This design was run with a modified .lib file in place of the original IHP SG13G2 PDK's. Gate delays, capacitances and power were changed (see the excerpt below), so these are not the results of the original IHP SG13G2. The PDK's .lef, .gds and wire RC files are unchanged.

File: src/rtl/cs_resolver.sv
// Digit-serial carry-propagate adder resolving a sum/carry vector pair into one binary result.
// Optional macro CS_RESOLVER_EARLY_DONE_EN: finish as soon as the remaining slices are all zero.
module cs_resolver #(
  parameter int unsigned WIDTH = 16,
  parameter int unsigned DIGIT = 4
) (
  input  logic             clk,
  input  logic             rst_n,
  input  logic             in_valid,
  output logic             in_ready,
  input  logic [WIDTH-1:0] sum_vec,
  input  logic [WIDTH-1:0] carry_vec,
  output logic             out_valid,
  input  logic             out_ready,
  output logic [WIDTH:0]   result,
  output logic             busy
);

  localparam int unsigned N  = WIDTH / DIGIT;
  localparam int unsigned CW = (N > 1) ? $clog2(N) : 1;
  localparam int unsigned RW = WIDTH + 1;
  localparam int unsigned SW = DIGIT + 1;

  localparam logic [1:0] IDLE = 2'd0;
  localparam logic [1:0] RUN  = 2'd1;
  localparam logic [1:0] DONE = 2'd2;

  logic [1:0]       state, state_d;
  logic [WIDTH-1:0] s_q, c_q;
  logic [CW-1:0]    cnt;
  logic             carry_q;

  logic [31:0]      base_c;
  logic [DIGIT-1:0] s_sl_c, c_sl_c;
  logic [DIGIT:0]   slice_c;
  logic             last_c, early_c, accept_c, finish_c;

  // Current slice: operands shifted down by the slice base, plus the rippled carry
  assign base_c   = 32'(cnt) * 32'(DIGIT);
  assign s_sl_c   = DIGIT'(s_q >> base_c);
  assign c_sl_c   = DIGIT'(c_q >> base_c);
  assign slice_c  = SW'(s_sl_c) + SW'(c_sl_c) + SW'(carry_q);
  assign last_c   = (cnt == CW'(N - 1));
  assign accept_c = (state == IDLE) && in_valid && in_ready;

`ifdef CS_RESOLVER_EARLY_DONE_EN
  logic [WIDTH-1:0] rem_c;
  // Nothing left to add and no carry pending: the upper result bits are already zero
  assign rem_c   = (s_q | c_q) >> (base_c + 32'(DIGIT));
  assign early_c = !slice_c[DIGIT] && (rem_c == '0);
`else
  assign early_c = 1'b0;
`endif

  assign finish_c = (state == RUN) && (last_c || early_c);

  // State register with registered handshake/status outputs
  always_ff @(posedge clk or negedge rst_n) begin
    if (!rst_n) begin
      state     <= IDLE;
      in_ready  <= 1'b1;
      out_valid <= 1'b0;
      busy      <= 1'b0;
    end else begin
      state     <= state_d;
      in_ready  <= (state_d == IDLE);
      out_valid <= (state_d == DONE);
      busy      <= (state_d != IDLE);
    end
  end

  // Next-state logic
  always_comb begin
    state_d = state;
    case (state)
      IDLE:    if (accept_c) state_d = RUN;
      RUN:     if (finish_c) state_d = DONE;
      DONE:    if (out_ready) state_d = IDLE;
      default: state_d = IDLE;
    endcase
  end

  // Operand capture and per-slice accumulation; result bits are written exactly once per op
  always_ff @(posedge clk or negedge rst_n) begin
    if (!rst_n) begin
      s_q     <= '0;
      c_q     <= '0;
      result  <= '0;
      cnt     <= '0;
      carry_q <= 1'b0;
    end else if (accept_c) begin
      s_q     <= sum_vec;
      c_q     <= carry_vec;
      result  <= '0;
      cnt     <= '0;
      carry_q <= 1'b0;
    end else if (state == RUN) begin
      result  <= result | (RW'(slice_c[DIGIT-1:0]) << base_c);
      carry_q <= slice_c[DIGIT];
      cnt     <= cnt + CW'(1);
      if (last_c) result[WIDTH] <= slice_c[DIGIT];
    end
  end

endmodule

File: config.mk
export PLATFORM = ihp-sg13g2
export DESIGN_NAME = cs_resolver
export DESIGN_NICKNAME = d
export VERILOG_FILES = /design/src/rtl/cs_resolver.sv
export SDC_FILE = /design/constraint.sdc
export NUM_CORES = 1
export LEC_CHECK = 0
export ABC_CLOCK_PERIOD_IN_PS = 3370
export BUFFER_PORTS_ARGS = -buffer_cell sg13g2_buf_4
export CAP_MARGIN = 5
export CORE_MARGIN = 18
export CORE_UTILIZATION = 60
export DETAILED_ROUTE_END_ITERATION = 6
export GPL_TIMING_DRIVEN = 0
export LIB_FILES = /design/modified/sg13g2_stdcell_typ_1p20V_25C.lib
export PLACE_DENSITY = 0.87
export SLEW_MARGIN = 20
export SYNTH_ARGS = -nofsm -noshare
export SYNTH_HDL_FRONTEND = slang
export SYNTH_SLANG_ARGS = --single-unit
File: constraint.sdc
create_clock -name clk -period 3.37 [get_ports clk]
set_input_delay 0.337 -clock clk [delete_from_list [all_inputs] [get_ports clk]]
set_output_delay 0.337 -clock clk [all_outputs]
set_load 0.02 [all_outputs]
File: ihp-sg13g2_excerpts/config.mk
# Some lines of ihp-sg13g2/config.mk
# The design's config.mk overrides what is set with ?=.
export DONT_USE_CELLS += \
sg13g2_lgcp_1 \
sg13g2_sighold \
sg13g2_slgcp_1 \
sg13g2_dfrbp_2
export IO_PLACER_V ?= Metal2
export IO_PLACER_H ?= Metal3
export MIN_ROUTING_LAYER    ?= Metal2
export MAX_ROUTING_LAYER    ?= Metal5
File: ihp-sg13g2_excerpts/tech.lef
# Some lines of ihp-sg13g2/lef/sg13g2_tech.lef
LAYER Metal2
  TYPE ROUTING ;
  DIRECTION VERTICAL ;
  PITCH 0.48 ;
  WIDTH 0.20 ;
END Metal2
LAYER Metal3
  TYPE ROUTING ;
  DIRECTION HORIZONTAL ;
  PITCH 0.42 ;
  WIDTH 0.20 ;
END Metal3
LAYER Metal4
  TYPE ROUTING ;
  DIRECTION VERTICAL ;
  PITCH 0.48 ;
  WIDTH 0.20 ;
END Metal4
LAYER Metal5
  TYPE ROUTING ;
  DIRECTION HORIZONTAL ;
  PITCH 0.42 ;
  WIDTH 0.20 ;
END Metal5
# Some lines of ihp-sg13g2/lef/sg13g2_stdcell.lef
SITE CoreSite
  CLASS CORE ;
  SIZE 0.48 BY 3.78 ;
END CoreSite
File: ihp-sg13g2_excerpts/setRC.tcl
# Some lines of ihp-sg13g2/setRC.tcl
# kohm/um and pF/um, for estimates until the routed wires are extracted.
set_layer_rc -layer Metal2 -resistance 2.53519E-03 -capacitance 1.69121E-04
set_layer_rc -layer Metal3 -resistance 1.54329E-03 -capacitance 1.82832E-04
set_layer_rc -layer Metal4 -resistance 6.31424E-04 -capacitance 1.66454E-04
set_layer_rc -layer Metal5 -resistance 6.84051E-04 -capacitance 8.57431E-05
set_wire_rc -signal -resistance 2.07259E-03 -capacitance 1.73072E-04
set_wire_rc -clock -resistance 2.48603E-03 -capacitance 1.44812E-04
File: ihp-sg13g2_excerpts/modified/cells.lib
/* modified .lib (not the original values) */
/* Excerpt of the modified library that the flow read. Cells: for some kinds of gate, the type with
   the most instances after synthesis of the first run. Some cells of the worst setup path after
   synthesis of the first run are included. Some of that path's arcs have their delay table, with
   only the index points near the path's slews and loads. Of an arc's conditions, only those that
   set its delay on the path are kept. The other tables are samples, cut to their first index
   points. Other cells, attributes and tables are omitted. */
/* /design/modified/sg13g2_stdcell_typ_1p20V_25C.lib (modified) */
library (sg13g2_stdcell_typ_1p20V_25C) {
  delay_model : table_lookup;
  capacitive_load_unit (1,pf);
  leakage_power_unit : "1pW";
  time_unit : "1ns";
  voltage_unit : "1V";
  nom_voltage : 1.2;
  power_lut_template (POWER_7x7ds1) {
    variable_1 : input_transition_time;
    variable_2 : total_output_net_capacitance;
  }
  lu_table_template (TIMING_DELAY_7x7ds1) {
    variable_1 : input_net_transition;
    variable_2 : total_output_net_capacitance;
  }
  power_lut_template (passive_POWER_7x1ds1) {
    variable_1 : input_transition_time;
  }
  cell (sg13g2_a21oi_1) {
    area : 9.072;
    cell_leakage_power : 105.319;
    pin (Y) {
      direction : "output";
      function : "!((A1*A2)+B1)";
      max_capacitance : 0.3;
    }
    pin (A1) {
      direction : "input";
      capacitance : 0.00213988;
      rise_capacitance : 0.00212;
      fall_capacitance : 0.00215976;
    }
    pin (A2) {
      direction : "input";
      capacitance : 0.00216514;
      rise_capacitance : 0.00219803;
      fall_capacitance : 0.00213224;
    }
    pin (B1) {
      direction : "input";
      capacitance : 0.00204359;
      rise_capacitance : 0.00209365;
      fall_capacitance : 0.00199353;
    }
  }
  cell (sg13g2_a21oi_2) {
    area : 14.5152;
    pin (Y) {
      direction : "output";
      function : "!((A1*A2)+B1)";
      max_capacitance : 0.6;
      timing () {
        related_pin : "A2";
        timing_sense : negative_unate;
        timing_type : combinational;
        cell_rise (TIMING_DELAY_7x7ds1) {
          index_1 ("0.0186, 0.0966");
          index_2 ("0.001, 0.0468, 0.078");
          values ( \
            "0.0566049, 0.206153, 0.306419", \
            "0.0871889, 0.24293, 0.343337" \
          );
        }
      }
    }
    pin (A1) {
      direction : "input";
      capacitance : 0.00412726;
      rise_capacitance : 0.00408826;
      fall_capacitance : 0.00416625;
    }
    pin (A2) {
      direction : "input";
      capacitance : 0.004317;
      rise_capacitance : 0.00438167;
      fall_capacitance : 0.00425233;
    }
    pin (B1) {
      direction : "input";
      capacitance : 0.00400448;
      rise_capacitance : 0.00410497;
      fall_capacitance : 0.00390398;
    }
  }
  cell (sg13g2_and2_1) {
    area : 9.072;
    cell_leakage_power : 148.619;
    pin (X) {
      direction : "output";
      function : "(A*B)";
      max_capacitance : 0.3;
      timing () {
        related_pin : "A";
        timing_sense : positive_unate;
        timing_type : combinational;
        cell_rise (TIMING_DELAY_7x7ds1) {
          index_1 ("0.0186, 0.0966, 0.174");
          index_2 ("0.001, 0.0234, 0.039");
          values ( \
            "0.0841978, 0.171554, 0.227057", \
            "0.125079, 0.213671, 0.269077", \
            "0.151906, 0.241548, 0.297241" \
          );
        }
      }
    }
    pin (A) {
      direction : "input";
      capacitance : 0.0020849;
      rise_capacitance : 0.00208638;
      fall_capacitance : 0.00208341;
    }
    pin (B) {
      direction : "input";
      capacitance : 0.00207962;
      rise_capacitance : 0.00212339;
      fall_capacitance : 0.00203585;
    }
  }
  cell (sg13g2_buf_1) {
    area : 7.2576;
    cell_leakage_power : 118.039;
    pin (X) {
      direction : "output";
      function : "A";
      max_capacitance : 0.3;
    }
    pin (A) {
      direction : "input";
      capacitance : 0.00226339;
      rise_capacitance : 0.00229273;
      fall_capacitance : 0.00223405;
    }
  }
  cell (sg13g2_buf_16) {
    area : 45.36;
    pin (X) {
      direction : "output";
      function : "A";
      max_capacitance : 4.8;
      timing () {
        related_pin : "A";
        timing_sense : positive_unate;
        timing_type : combinational;
        cell_rise (TIMING_DELAY_7x7ds1) {
          index_1 ("0.0186, 0.0966, 0.174");
          index_2 ("0.001, 0.3744, 0.624");
          values ( \
            "0.0464548, 0.107852, 0.144422", \
            "0.0776963, 0.140084, 0.176578", \
            "0.0979616, 0.162023, 0.198354" \
          );
        }
      }
    }
    pin (A) {
      direction : "input";
      capacitance : 0.0170499;
      rise_capacitance : 0.0173358;
      fall_capacitance : 0.016764;
    }
  }
  cell (sg13g2_dfrbpq_1) {
    area : 48.9888;
    cell_leakage_power : 403.308;
    pin (Q) {
      direction : "output";
      function : "IQ";
      max_capacitance : 0.3;
      timing () {
        related_pin : "CLK";
        timing_sense : non_unate;
        timing_type : rising_edge;
        cell_rise (TIMING_DELAY_7x7ds1) {
          index_1 ("0.0186, 0.0966");
          index_2 ("0.001, 0.0234, 0.039");
          values ( \
            "0.137555, 0.194969, 0.233087", \
            "0.170617, 0.228538, 0.266758" \
          );
        }
      }
    }
    pin (CLK) {
      direction : "input";
      capacitance : 0.00243732;
      rise_capacitance : 0.00261303;
      fall_capacitance : 0.00223232;
      internal_power () {
        rise_power (passive_POWER_7x1ds1) {
          index_1 ("0.0186, 0.0966");
          values ( \
            "0.00596527, 0.00575667" \
          );
        }
      }
    }
    pin (D) {
      direction : "input";
      capacitance : 0.00124927;
      rise_capacitance : 0.00124039;
      fall_capacitance : 0.00125815;
    }
    pin (RESET_B) {
      direction : "input";
      capacitance : 0.00447626;
      rise_capacitance : 0.004485;
      fall_capacitance : 0.00446897;
    }
    ff (IQ,IQN) {
      clear : "RESET_B'";
      clocked_on : "CLK";
      next_state : "D";
    }
  }
  cell (sg13g2_inv_1) {
    area : 5.4432;
    cell_leakage_power : 44.1022;
    pin (Y) {
      direction : "output";
      function : "!(A)";
      max_capacitance : 0.3;
      timing () {
        related_pin : "A";
        timing_sense : negative_unate;
        timing_type : combinational;
        cell_rise (TIMING_DELAY_7x7ds1) {
          index_1 ("0.0186, 0.0966, 0.174");
          index_2 ("0.001, 0.0234, 0.039");
          values ( \
            "0.0296132, 0.122252, 0.184517", \
            "0.0573601, 0.183426, 0.248172", \
            "0.0712214, 0.231883, 0.304181" \
          );
        }
      }
    }
    pin (A) {
      direction : "input";
      capacitance : 0.00206456;
      rise_capacitance : 0.00210182;
      fall_capacitance : 0.00202731;
    }
  }
  cell (sg13g2_mux2_1) {
    area : 18.144;
    cell_leakage_power : 270.973;
    pin (X) {
      direction : "output";
      function : "(!S*A0)+(S*A1)";
      max_capacitance : 0.3;
      internal_power () {
        related_pin : "S";
        rise_power (POWER_7x7ds1) {
          index_1 ("0.0186, 0.0966, 0.174");
          index_2 ("0.001, 0.0234");
          values ( \
            "0.00508299, 0.00529613", \
            "0.00503184, 0.00523417", \
            "0.00501437, 0.00517705" \
          );
        }
      }
    }
    pin (A0) {
      direction : "input";
      capacitance : 0.00294738;
      rise_capacitance : 0.00299239;
      fall_capacitance : 0.00290236;
    }
    pin (A1) {
      direction : "input";
      capacitance : 0.00305769;
      rise_capacitance : 0.00310251;
      fall_capacitance : 0.00301286;
    }
    pin (S) {
      direction : "input";
      capacitance : 0.00535333;
      rise_capacitance : 0.00540239;
      fall_capacitance : 0.00530427;
    }
  }
  cell (sg13g2_mux4_1) {
    area : 38.1024;
    pin (X) {
      direction : "output";
      function : "(A0*(!S0*!S1))+(A1*(S0*!S1))+(A2*(!S0*S1))+(A3*(S0*S1))";
      max_capacitance : 0.3;
      timing () {
        related_pin : "S0";
        timing_sense : negative_unate;
        timing_type : combinational;
        when : "(A2 * !A3 * S1)";
        cell_fall (TIMING_DELAY_7x7ds1) {
          index_1 ("0.0186, 0.0966");
          index_2 ("0.001, 0.0234");
          values ( \
            "0.251337, 0.355755", \
            "0.302412, 0.406648" \
          );
        }
      }
    }
    pin (A0) {
      direction : "input";
      capacitance : 0.00294934;
      rise_capacitance : 0.00299543;
      fall_capacitance : 0.00290326;
    }
    pin (A1) {
      direction : "input";
      capacitance : 0.00292532;
      rise_capacitance : 0.00296858;
      fall_capacitance : 0.00288208;
    }
    pin (A2) {
      direction : "input";
      capacitance : 0.00294791;
      rise_capacitance : 0.00299217;
      fall_capacitance : 0.00290366;
    }
    pin (A3) {
      direction : "input";
      capacitance : 0.00301338;
      rise_capacitance : 0.00305639;
      fall_capacitance : 0.00297035;
    }
    pin (S0) {
      direction : "input";
      capacitance : 0.00874371;
      rise_capacitance : 0.0104205;
      fall_capacitance : 0.00706691;
    }
    pin (S1) {
      direction : "input";
      capacitance : 0.00531913;
      rise_capacitance : 0.0053777;
      fall_capacitance : 0.00526057;
    }
  }
  cell (sg13g2_nand2_1) {
    area : 7.2576;
    cell_leakage_power : 61.7467;
    pin (Y) {
      direction : "output";
      function : "!(A*B)";
      max_capacitance : 0.3;
      timing () {
        related_pin : "A";
        timing_sense : negative_unate;
        timing_type : combinational;
        cell_rise (TIMING_DELAY_7x7ds1) {
          index_1 ("0.0186, 0.0966, 0.174");
          index_2 ("0.001, 0.0234, 0.039");
          values ( \
            "0.0240811, 0.0920719, 0.137902", \
            "0.0463279, 0.137284, 0.184748", \
            "0.0574301, 0.173106, 0.22624" \
          );
        }
      }
    }
    pin (A) {
      direction : "input";
      capacitance : 0.00227988;
      rise_capacitance : 0.00231284;
      fall_capacitance : 0.00224693;
    }
    pin (B) {
      direction : "input";
      capacitance : 0.00235271;
      rise_capacitance : 0.00244586;
      fall_capacitance : 0.00225956;
    }
  }
  cell (sg13g2_nor2b_2) {
    area : 12.7008;
    pin (Y) {
      direction : "output";
      function : "!(A+!B_N)";
      max_capacitance : 0.6;
      timing () {
        related_pin : "B_N";
        timing_sense : positive_unate;
        timing_type : combinational;
        cell_rise (TIMING_DELAY_7x7ds1) {
          index_1 ("0.0186, 0.0966, 0.174");
          index_2 ("0.001, 0.0468");
          values ( \
            "0.0832707, 0.226821", \
            "0.123579, 0.267255", \
            "0.15034, 0.294856" \
          );
        }
      }
    }
    pin (A) {
      direction : "input";
      capacitance : 0.0041403;
      rise_capacitance : 0.00425443;
      fall_capacitance : 0.00402619;
    }
    pin (B_N) {
      direction : "input";
      capacitance : 0.00195674;
      rise_capacitance : 0.00198926;
      fall_capacitance : 0.00192422;
    }
  }
  cell (sg13g2_nor3_1) {
    area : 9.072;
    cell_leakage_power : 75.1164;
    pin (Y) {
      direction : "output";
      function : "!(A+B+C)";
      max_capacitance : 0.3;
    }
    pin (A) {
      direction : "input";
      capacitance : 0.00219802;
      rise_capacitance : 0.00216819;
      fall_capacitance : 0.00222783;
    }
    pin (B) {
      direction : "input";
      capacitance : 0.00220625;
      rise_capacitance : 0.00219923;
      fall_capacitance : 0.00221327;
    }
    pin (C) {
      direction : "input";
      capacitance : 0.00211609;
      rise_capacitance : 0.00217261;
      fall_capacitance : 0.00205958;
    }
  }
  cell (sg13g2_o21ai_1) {
    area : 9.072;
    cell_leakage_power : 72.1848;
    pin (Y) {
      direction : "output";
      function : "!((A1+A2)*B1)";
      max_capacitance : 0.3;
      timing () {
        related_pin : "A1";
        timing_sense : negative_unate;
        timing_type : combinational;
        cell_fall (TIMING_DELAY_7x7ds1) {
          index_1 ("0.0966, 0.174, 0.3294");
          index_2 ("0.001, 0.0234, 0.039");
          values ( \
            "0.060034, 0.144775, 0.198223", \
            "0.0737065, 0.169164, 0.224723", \
            "0.0914054, 0.20873, 0.27056" \
          );
        }
      }
      internal_power () {
        related_pin : "B1";
        rise_power (POWER_7x7ds1) {
          index_1 ("0.0186, 0.0966, 0.174");
          index_2 ("0.001, 0.0234");
          values ( \
            "0.00105295, 0.00137225", \
            "0.00095759, 0.0012255", \
            "0.00104978, 0.00113556" \
          );
        }
      }
    }
    pin (A1) {
      direction : "input";
      capacitance : 0.0034727;
      rise_capacitance : 0.00356811;
      fall_capacitance : 0.00337729;
    }
    pin (A2) {
      direction : "input";
      capacitance : 0.00344082;
      rise_capacitance : 0.00363337;
      fall_capacitance : 0.00324827;
    }
    pin (B1) {
      direction : "input";
      capacitance : 0.00330592;
      rise_capacitance : 0.00339861;
      fall_capacitance : 0.00321323;
    }
  }
  cell (sg13g2_or2_1) {
    area : 9.072;
    cell_leakage_power : 94.2139;
    pin (X) {
      direction : "output";
      function : "(A+B)";
      max_capacitance : 0.3;
    }
    pin (A) {
      direction : "input";
      capacitance : 0.00190094;
      rise_capacitance : 0.00189366;
      fall_capacitance : 0.00190821;
    }
    pin (B) {
      direction : "input";
      capacitance : 0.00176878;
      rise_capacitance : 0.0018087;
      fall_capacitance : 0.00172886;
    }
  }
  cell (sg13g2_or3_1) {
    area : 12.7008;
    pin (X) {
      direction : "output";
      function : "(A+B+C)";
      max_capacitance : 0.3;
      timing () {
        related_pin : "B";
        timing_sense : positive_unate;
        timing_type : combinational;
        cell_rise (TIMING_DELAY_7x7ds1) {
          index_1 ("0.0186, 0.0966");
          index_2 ("0.001, 0.0234, 0.039");
          values ( \
            "0.0656566, 0.136372, 0.182494", \
            "0.106896, 0.178272, 0.224424" \
          );
        }
      }
    }
    pin (A) {
      direction : "input";
      capacitance : 0.00199756;
      rise_capacitance : 0.0020057;
      fall_capacitance : 0.00198942;
    }
    pin (B) {
      direction : "input";
      capacitance : 0.00194628;
      rise_capacitance : 0.00197457;
      fall_capacitance : 0.00191798;
    }
    pin (C) {
      direction : "input";
      capacitance : 0.00185037;
      rise_capacitance : 0.00192453;
      fall_capacitance : 0.00177622;
    }
  }
  cell (sg13g2_xnor2_1) {
    area : 14.5152;
    cell_leakage_power : 179.186;
    pin (Y) {
      direction : "output";
      function : "!(A^B)";
      max_capacitance : 0.3;
      timing () {
        related_pin : "A";
        timing_sense : non_unate;
        timing_type : combinational;
        cell_rise (TIMING_DELAY_7x7ds1) {
          index_1 ("0.0186, 0.0966");
          index_2 ("0.001, 0.0234, 0.039");
          values ( \
            "0.0538521, 0.184551, 0.273584", \
            "0.0811184, 0.216397, 0.30579" \
          );
        }
      }
    }
    pin (A) {
      direction : "input";
      capacitance : 0.00399147;
      rise_capacitance : 0.00401504;
      fall_capacitance : 0.00396791;
    }
    pin (B) {
      direction : "input";
      capacitance : 0.0036127;
      rise_capacitance : 0.00362782;
      fall_capacitance : 0.00359758;
    }
  }
}
# results with the modified .lib
; ---- Use of the excerpt's cells after synthesis of the first run
[synth_cell_usage]
columns = cell_type, n, total_area_um2
row1 = dfrbpq_1, 56, 2743.4
row2 = mux2_1, 32, 580.6
row3 = nand2_1, 17, 123.4
row4 = o21ai_1, 16, 145.2
row5 = buf_1, 12, 87.1
row6 = nor3_1, 11, 99.8
row7 = mux4_1, 8, 304.8
row8 = xnor2_1, 7, 101.6
row9 = inv_1, 6, 32.7
row10 = a21oi_1, 5, 45.4
row11 = or2_1, 4, 36.3
row12 = and2_1, 2, 18.1
row13 = buf_16, 1, 45.4
row14 = a21oi_2, 1, 14.5
row15 = nor2b_2, 1, 12.7
row16 = or3_1, 1, 12.7
row17 = types not in the excerpt (14), 59, 598.6
row18 = all cells, 239, 5002.1

; ---- Cell delays on the worst setup path before layout of the first run
; No wires, ideal clock.
[synth_path_start]
path_type = reg2reg
launch_clk_at_ns = 0.0000
[synth_path_arcs]
columns = cell_type, pins, edges, input_slew_ns, load_cap_pF, cell_delay_ns, t_out_ns
row1 = dfrbpq_1, CLK -> Q, rise -> rise, 0.0000, 0.0173, 0.1714, 0.1714
row2 = buf_16, A -> X, rise -> rise, 0.0703, 0.0608, 0.0771, 0.2485
row3 = mux4_1, S0 -> X, rise -> fall, 0.0259, 0.0099, 0.2977, 0.5462
row4 = a21oi_2, A2 -> Y, fall -> rise, 0.0770, 0.0042, 0.0902, 0.6364
row5 = or3_1, B -> X, rise -> rise, 0.0535, 0.0088, 0.1088, 0.7452
row6 = nor2b_2, B_N -> Y, rise -> rise, 0.0508, 0.0087, 0.1241, 0.8693
row7 = buf_8, A -> X, rise -> rise, 0.0619, 0.0253, 0.0717, 0.9411
row8 = xnor2_1, A -> Y, rise -> rise, 0.0232, 0.0143, 0.1335, 1.0745
row9 = o21ai_1, A1 -> Y, rise -> fall, 0.1499, 0.0013, 0.0705, 1.1450
[synth_path_end]
arrival_time_ns = 1.1450
required_ns = 3.2615
setup_slack_ns = 2.1164

# results with the modified .lib
==> run metrics, run 1 <==
status complete, no violations; CP Max Fanout 8; post-DR wirelength/cell 28.6 µm; hpwl dp 7530 µm; Ys Warns 1; max-fanout violation count 0; Reg clk slew, reported paths 0.04 ns; max-cap viol count 0; initial core utilization 63.4%; clock latency of the later-clocked register in the worst-skew pair 0.19 ns; clk_skew 0.00676 ns; Overflow after GRT 0; setup TNS 0 ns; Syn Std Cell Area 0.00500 mm²; Hold Vio Cnt, Final 0; Final nets 364; vias in the first global route 2223; CTS root buffer buf_4; Tightest Hold Check Type register to register; Core Rows 23; Yosys top cell area share 54.8%; GR Util All Layers 8.44%; Die W 127 µm; WL final 9310 µm; max-slew violations 0; Commonest cells post-synth 56 x dfrbpq_1, 32 x mux2_1, 17 x nand2_1; Worst Max-Slew Pin Slew 0.307 ns; sequential-to-total area share from yosys stat 54.8%; Area Overhead vs Synth 21.9%; period utilisation layout 51.0%; Syn Inst Count 239; cts hold-fix bufs 0; Critical Path RT 3.45 ns; die area 0.0162 mm²; largest net degree at the start of global routing 9; drt first pass iters 4; synthesized net count 275; syn avg cell area 20.9 µm²; # DRC 0; fmax 0.582 GHz; proportion of layout cells with a drive suffix above 1 22.4%; gpl congestion 0.511; first-pass GRT wire length 14900 µm; Max clock buf depth 2; Die Ht 127 µm; Crit Path Class register to register; number of diodes 0; H-tree level count 3; I/O Pins 56; ys flop type dfrbpq_1; Setup crit start kind register; Seq cells post-synth 56; setup bufs post-CTS 0; Tap Count 0; PostCTS Resize Cnt 0; vias 2115; Routed Antenna Nets 0; top post-synthesis cells by area dfrbpq_1 55%, mux2_1 12%, mux4_1 6.1%; min Tclk post-route 1.72 ns; clock sinks 56; Critical Path Sink Type register; RSZ-0062 raised after global routing no; CTS tree built; Num CTS Buffers 9; core area 0.00789 mm²; IO buf count 55; Final Setup Violations 0; max_slew headroom 87.8%; WP data arrival 1.80 ns; Synth area leader dfrbpq_1; Netlist cell types 30; initial antenna violation count 0; Via density 6.49; 1st-iter DRT viols 157; count leader, synth dfrbpq_1
## sequential cells by signal, indices dropped and copies added, names as in the netlist
name       count
result        17
cnt            2
in_ready       1
state          1
busy           1
s_q           16
carry_q        1
out_valid      1
c_q           16
## metrics by stage
stage | instances | instance area (µm²) | hold WS, ns | utilization (%) | setup slack [ns]
2_1_floorplan | 239 | 5000 | 0.277 | - | 2.12
3_3_place_gp | 294 | 5800 | 0.243 | 73.5 | 1.95
3_5_place_dp | 317 | 5970 | 0.249 | 75.7 | 1.67
4_1_cts | 326 | 6100 | 0.259 | 77.3 | 1.66
5_1_grt | 326 | 6100 | 0.271 | 77.3 | 1.49
6_report | 326 | 6100 | 0.257 | 77.3 | 1.65
## worst max-delay path: stages, from the launching register on
cell and delay, ns:
dfrbpq_1 0.15, buf_2 0.07, buf_1 0.20, mux4_1 0.30
a21oi_2 0.10, or3_1 0.14, nor2b_2 0.14, buf_8 0.07
buf_1 0.12, xnor2_1 0.22, o21ai_1 0.09
## layer usage
metal   GRT usage, %  wire length [µm]
Metal2          22.4              5010
Metal3          12.5              4010
Metal4         0.118               287
Metal5             0                 0
## final timing paths
| check | from | to | slack, ns | cells after the start |
|---|---|---|---|---|
| worst max-delay path | cnt[1]$_DFFE_PN0P_ | result[10]$_DFFE_PN0P_ | 1.65 | 10 |
| max in group asynchronous | rst_n | s_q[1]$_DFFE_PN0P_ | 2.56 | 4 |
| worst max register to register | cnt[1]$_DFFE_PN0P_ | result[10]$_DFFE_PN0P_ | 1.65 | 10 |
| worst min register to register | result[9]$_DFFE_PN0P_ | result[9]$_DFFE_PN0P_ | 0.26 | 2 |
| min in group asynchronous | rst_n | s_q[8]$_DFFE_PN0P_ | 0.41 | 2 |
| worst min-delay path | result[9]$_DFFE_PN0P_ | result[9]$_DFFE_PN0P_ | 0.26 | 2 |
## final cells by class
cell class / instances / area (µm²)
Inverter: 6 / 32.7
Timing Repair Buffer: 78 / 965
Fill cell: 336 / 1790
Clock buffer: 9 / 131
Sequential cell: 56 / 2740
Buffer: 18 / 207
Multi-Input combinational cell: 159 / 2020
## placed cells by master (no fill, tap or decap)
master and instances:
and3_1 1, xor2_1 1, buf_8 2, nor3_1 11, nor2b_1 5, and2_1 2
dfrbpq_1 56, or2_1 4, or4_1 1, and2_2 1, a22oi_1 4, nand2b_1 2
xnor2_1 7, or3_1 1, buf_2 3, nor2b_2 1, mux2_1 32, nand4_1 4
a21oi_1 5, o21ai_1 16, a21o_1 4, buf_16 1, nand3_1 15, a21oi_2 1
mux4_1 8, nor2_1 11, inv_1 6, nand2_1 17, buf_4 64, buf_1 35
nor4_1 5
## cell families after synthesis
logic type                Yosys count  synth area share (%)
AOI/OAI and AO/OA                  30                  5.98
xor gates and xnor gates            8                  2.32
buffers and inverters              24                  4.79
DFF                                56                  54.8
muxes                              40                  17.7
and+or+nand+nor                    81                  14.4
Power of run 1 is not shown: default switching activity piles up to over one toggle a cycle in this logic, so the estimate is an artifact.
==> inputs of run 2 (changes only) <==
- ABC_CLOCK_PERIOD_IN_PS: 3370 -> 1800
- CORE_UTILIZATION: 60 -> 55
- PLACE_DENSITY: 0.87 -> 0.81
- clock period: 3.37 -> 1.8 ns (I/O delays scaled with it)
# results with the modified .lib
==> run 2 against run 1 <==
Register-to-register slack lost 1.5 ns. Sequential share of layout area is essentially flat. Clock-buffer cell count is the same. Critical path depth grew 1. Global-route usage shrank 0.52 points. Maximum frequency grew 4.7%. Setup slack lost 1.5 ns. Core utilization shrank 6.6 points. Worst hold slack lost 0.074 ns.
==> run metrics, run 2 (same netlist as run 1, synthesis figures left out) <==
most frequent cells in the layout 64 x buf_4, 56 x dfrbpq_1, 34 x buf_1; setup bufs post-CTS 0; Tightest Hold Check Type input pin to register; clk_skew 0.00432 ns; cts hold-fix bufs 0; status complete, no violations; max-fanout violation count 0; max_slew headroom 88.6%; Worst Max-Slew Pin Slew 0.285 ns; clock sinks 56; Area Overhead vs Synth 21.9%; Final nets 364; critical path's top delay family buffers and inverters; Crit Path Class register to register; WL final 9250 µm; largest net degree at the start of global routing 9; GR Util All Layers 7.93%; WP data arrival 1.74 ns; die area 0.0173 mm²; RSZ-0062 raised after global routing no; clock latency of the later-clocked register in the worst-skew pair 0.19 ns; fmax 0.609 GHz; Top reg by flops result; vias 2078; period utilisation layout 91.2%; Hold Vio Cnt, Final 0; cells along the critical path buf_2, buf_1, mux4_1, nor2_1, or3_1, nor2b_2, buf_8, buf_1, xnor2_1, buf_2, o21ai_1; Top Registers result (17), c_q (16), s_q (16); worst path bufs/invs 5; post-DR wirelength/cell 28.4 µm; CTS root buffer buf_4; Die Ht 131 µm; vias in the first global route 2237; first-pass GRT wire length 14900 µm; max-cap viol count 0; Overflow after GRT 0; Num CTS Buffers 9; Die W 131 µm; PostCTS Resize Cnt 0; Final Setup Violations 0; Routed Antenna Nets 0; number of flip-flops in the largest register 17; core area 0.00862 mm²; Via density 6.37; IO buf count 55; Core Rows 24; CTS tree built; # DRC 0; Tap Count 0; 1st-iter DRT viols 101; Slowest-stage cell, CP mux4_1; setup TNS 0 ns; initial core utilization 58.0%; Critical Path Sink Type register; worst stage delay on the critical path 0.29 ns; gpl congestion 0.499; proportion of layout cells with a drive suffix above 1 22.7%; Critical Path RT 1.90 ns; initial antenna violation count 0; number of diodes 0; max-slew violations 0; hpwl dp 7360 µm; H-tree level count 3; I/O Pins 56; Reg clk slew, reported paths 0.04 ns; Max clock buf depth 2; CP Max Fanout 8; most common cell after layout, fill and taps aside buf_4; drt first pass iters 4; Setup crit start kind register; min Tclk post-route 1.64 ns
-- run 2: cell type report --
cell class                 instances  area [µm²]
multi-input combinational        159        2020
sequential                        56        2740
buffer                            18         207
timing repair buffer              78         967
clock buffer                       9         131
fill                             389        2520
inverter                           6        32.7
-- run 2: final timing paths --
| check | start | endpoint | slack (ns) | depth (start not counted) |
|---|---|---|---|---|
| worst max register to register | cnt[1]$_DFFE_PN0P_ | result[6]$_DFFE_PN0P_ | 0.16 | 11 |
| min in group asynchronous | rst_n | cnt[0]$_DFFE_PN0P_ | 0.37 | 3 |
| worst min register to register | result[10]$_DFFE_PN0P_ | result[10]$_DFFE_PN0P_ | 0.25 | 2 |
| max in group asynchronous | rst_n | result[10]$_DFFE_PN0P_ | 1.14 | 4 |
| worst min-delay path | out_ready | out_valid$_DFF_PN0_ | 0.18 | 4 |
| worst max-delay path | cnt[1]$_DFFE_PN0P_ | result[6]$_DFFE_PN0P_ | 0.16 | 11 |
-- run 2: routing by layer --
layer	global-route usage [%]	part of all wire (%)	up-vias	wire, µm
Metal1	-	-	1080	-
Metal2	21.3	54	954	4990
Metal3	11.5	43	44	4000
Metal4	0.219	2.8	0	261
Metal5	0	0	-	0
-- run 2: metrics by stage --
| step | setup WS, ns | utilization, % | hold WS, ns | instance area [µm²] | instances |
|---|---|---|---|---|---|
| 6_report | 0.159 | 70.7 | 0.183 | 6100 | 326 |
| 2_1_floorplan | 0.546 | - | 0.265 | 5000 | 239 |
| 5_1_grt | 0.00139 | 70.7 | 0.169 | 6100 | 326 |
| 3_5_place_dp | 0.108 | 69.1 | 0.246 | 5960 | 316 |
| 4_1_cts | 0.0917 | 70.6 | 0.173 | 6090 | 325 |
| 3_3_place_gp | 0.397 | 67.3 | 0.243 | 5800 | 294 |
-- run 2: worst min-delay path: stages --
cell and delay (ns):
buf_4 0.05, nor2_1 0.03, nand2_1 0.04, nand2_1 0.04
Power of run 2 is left out for the same reason.
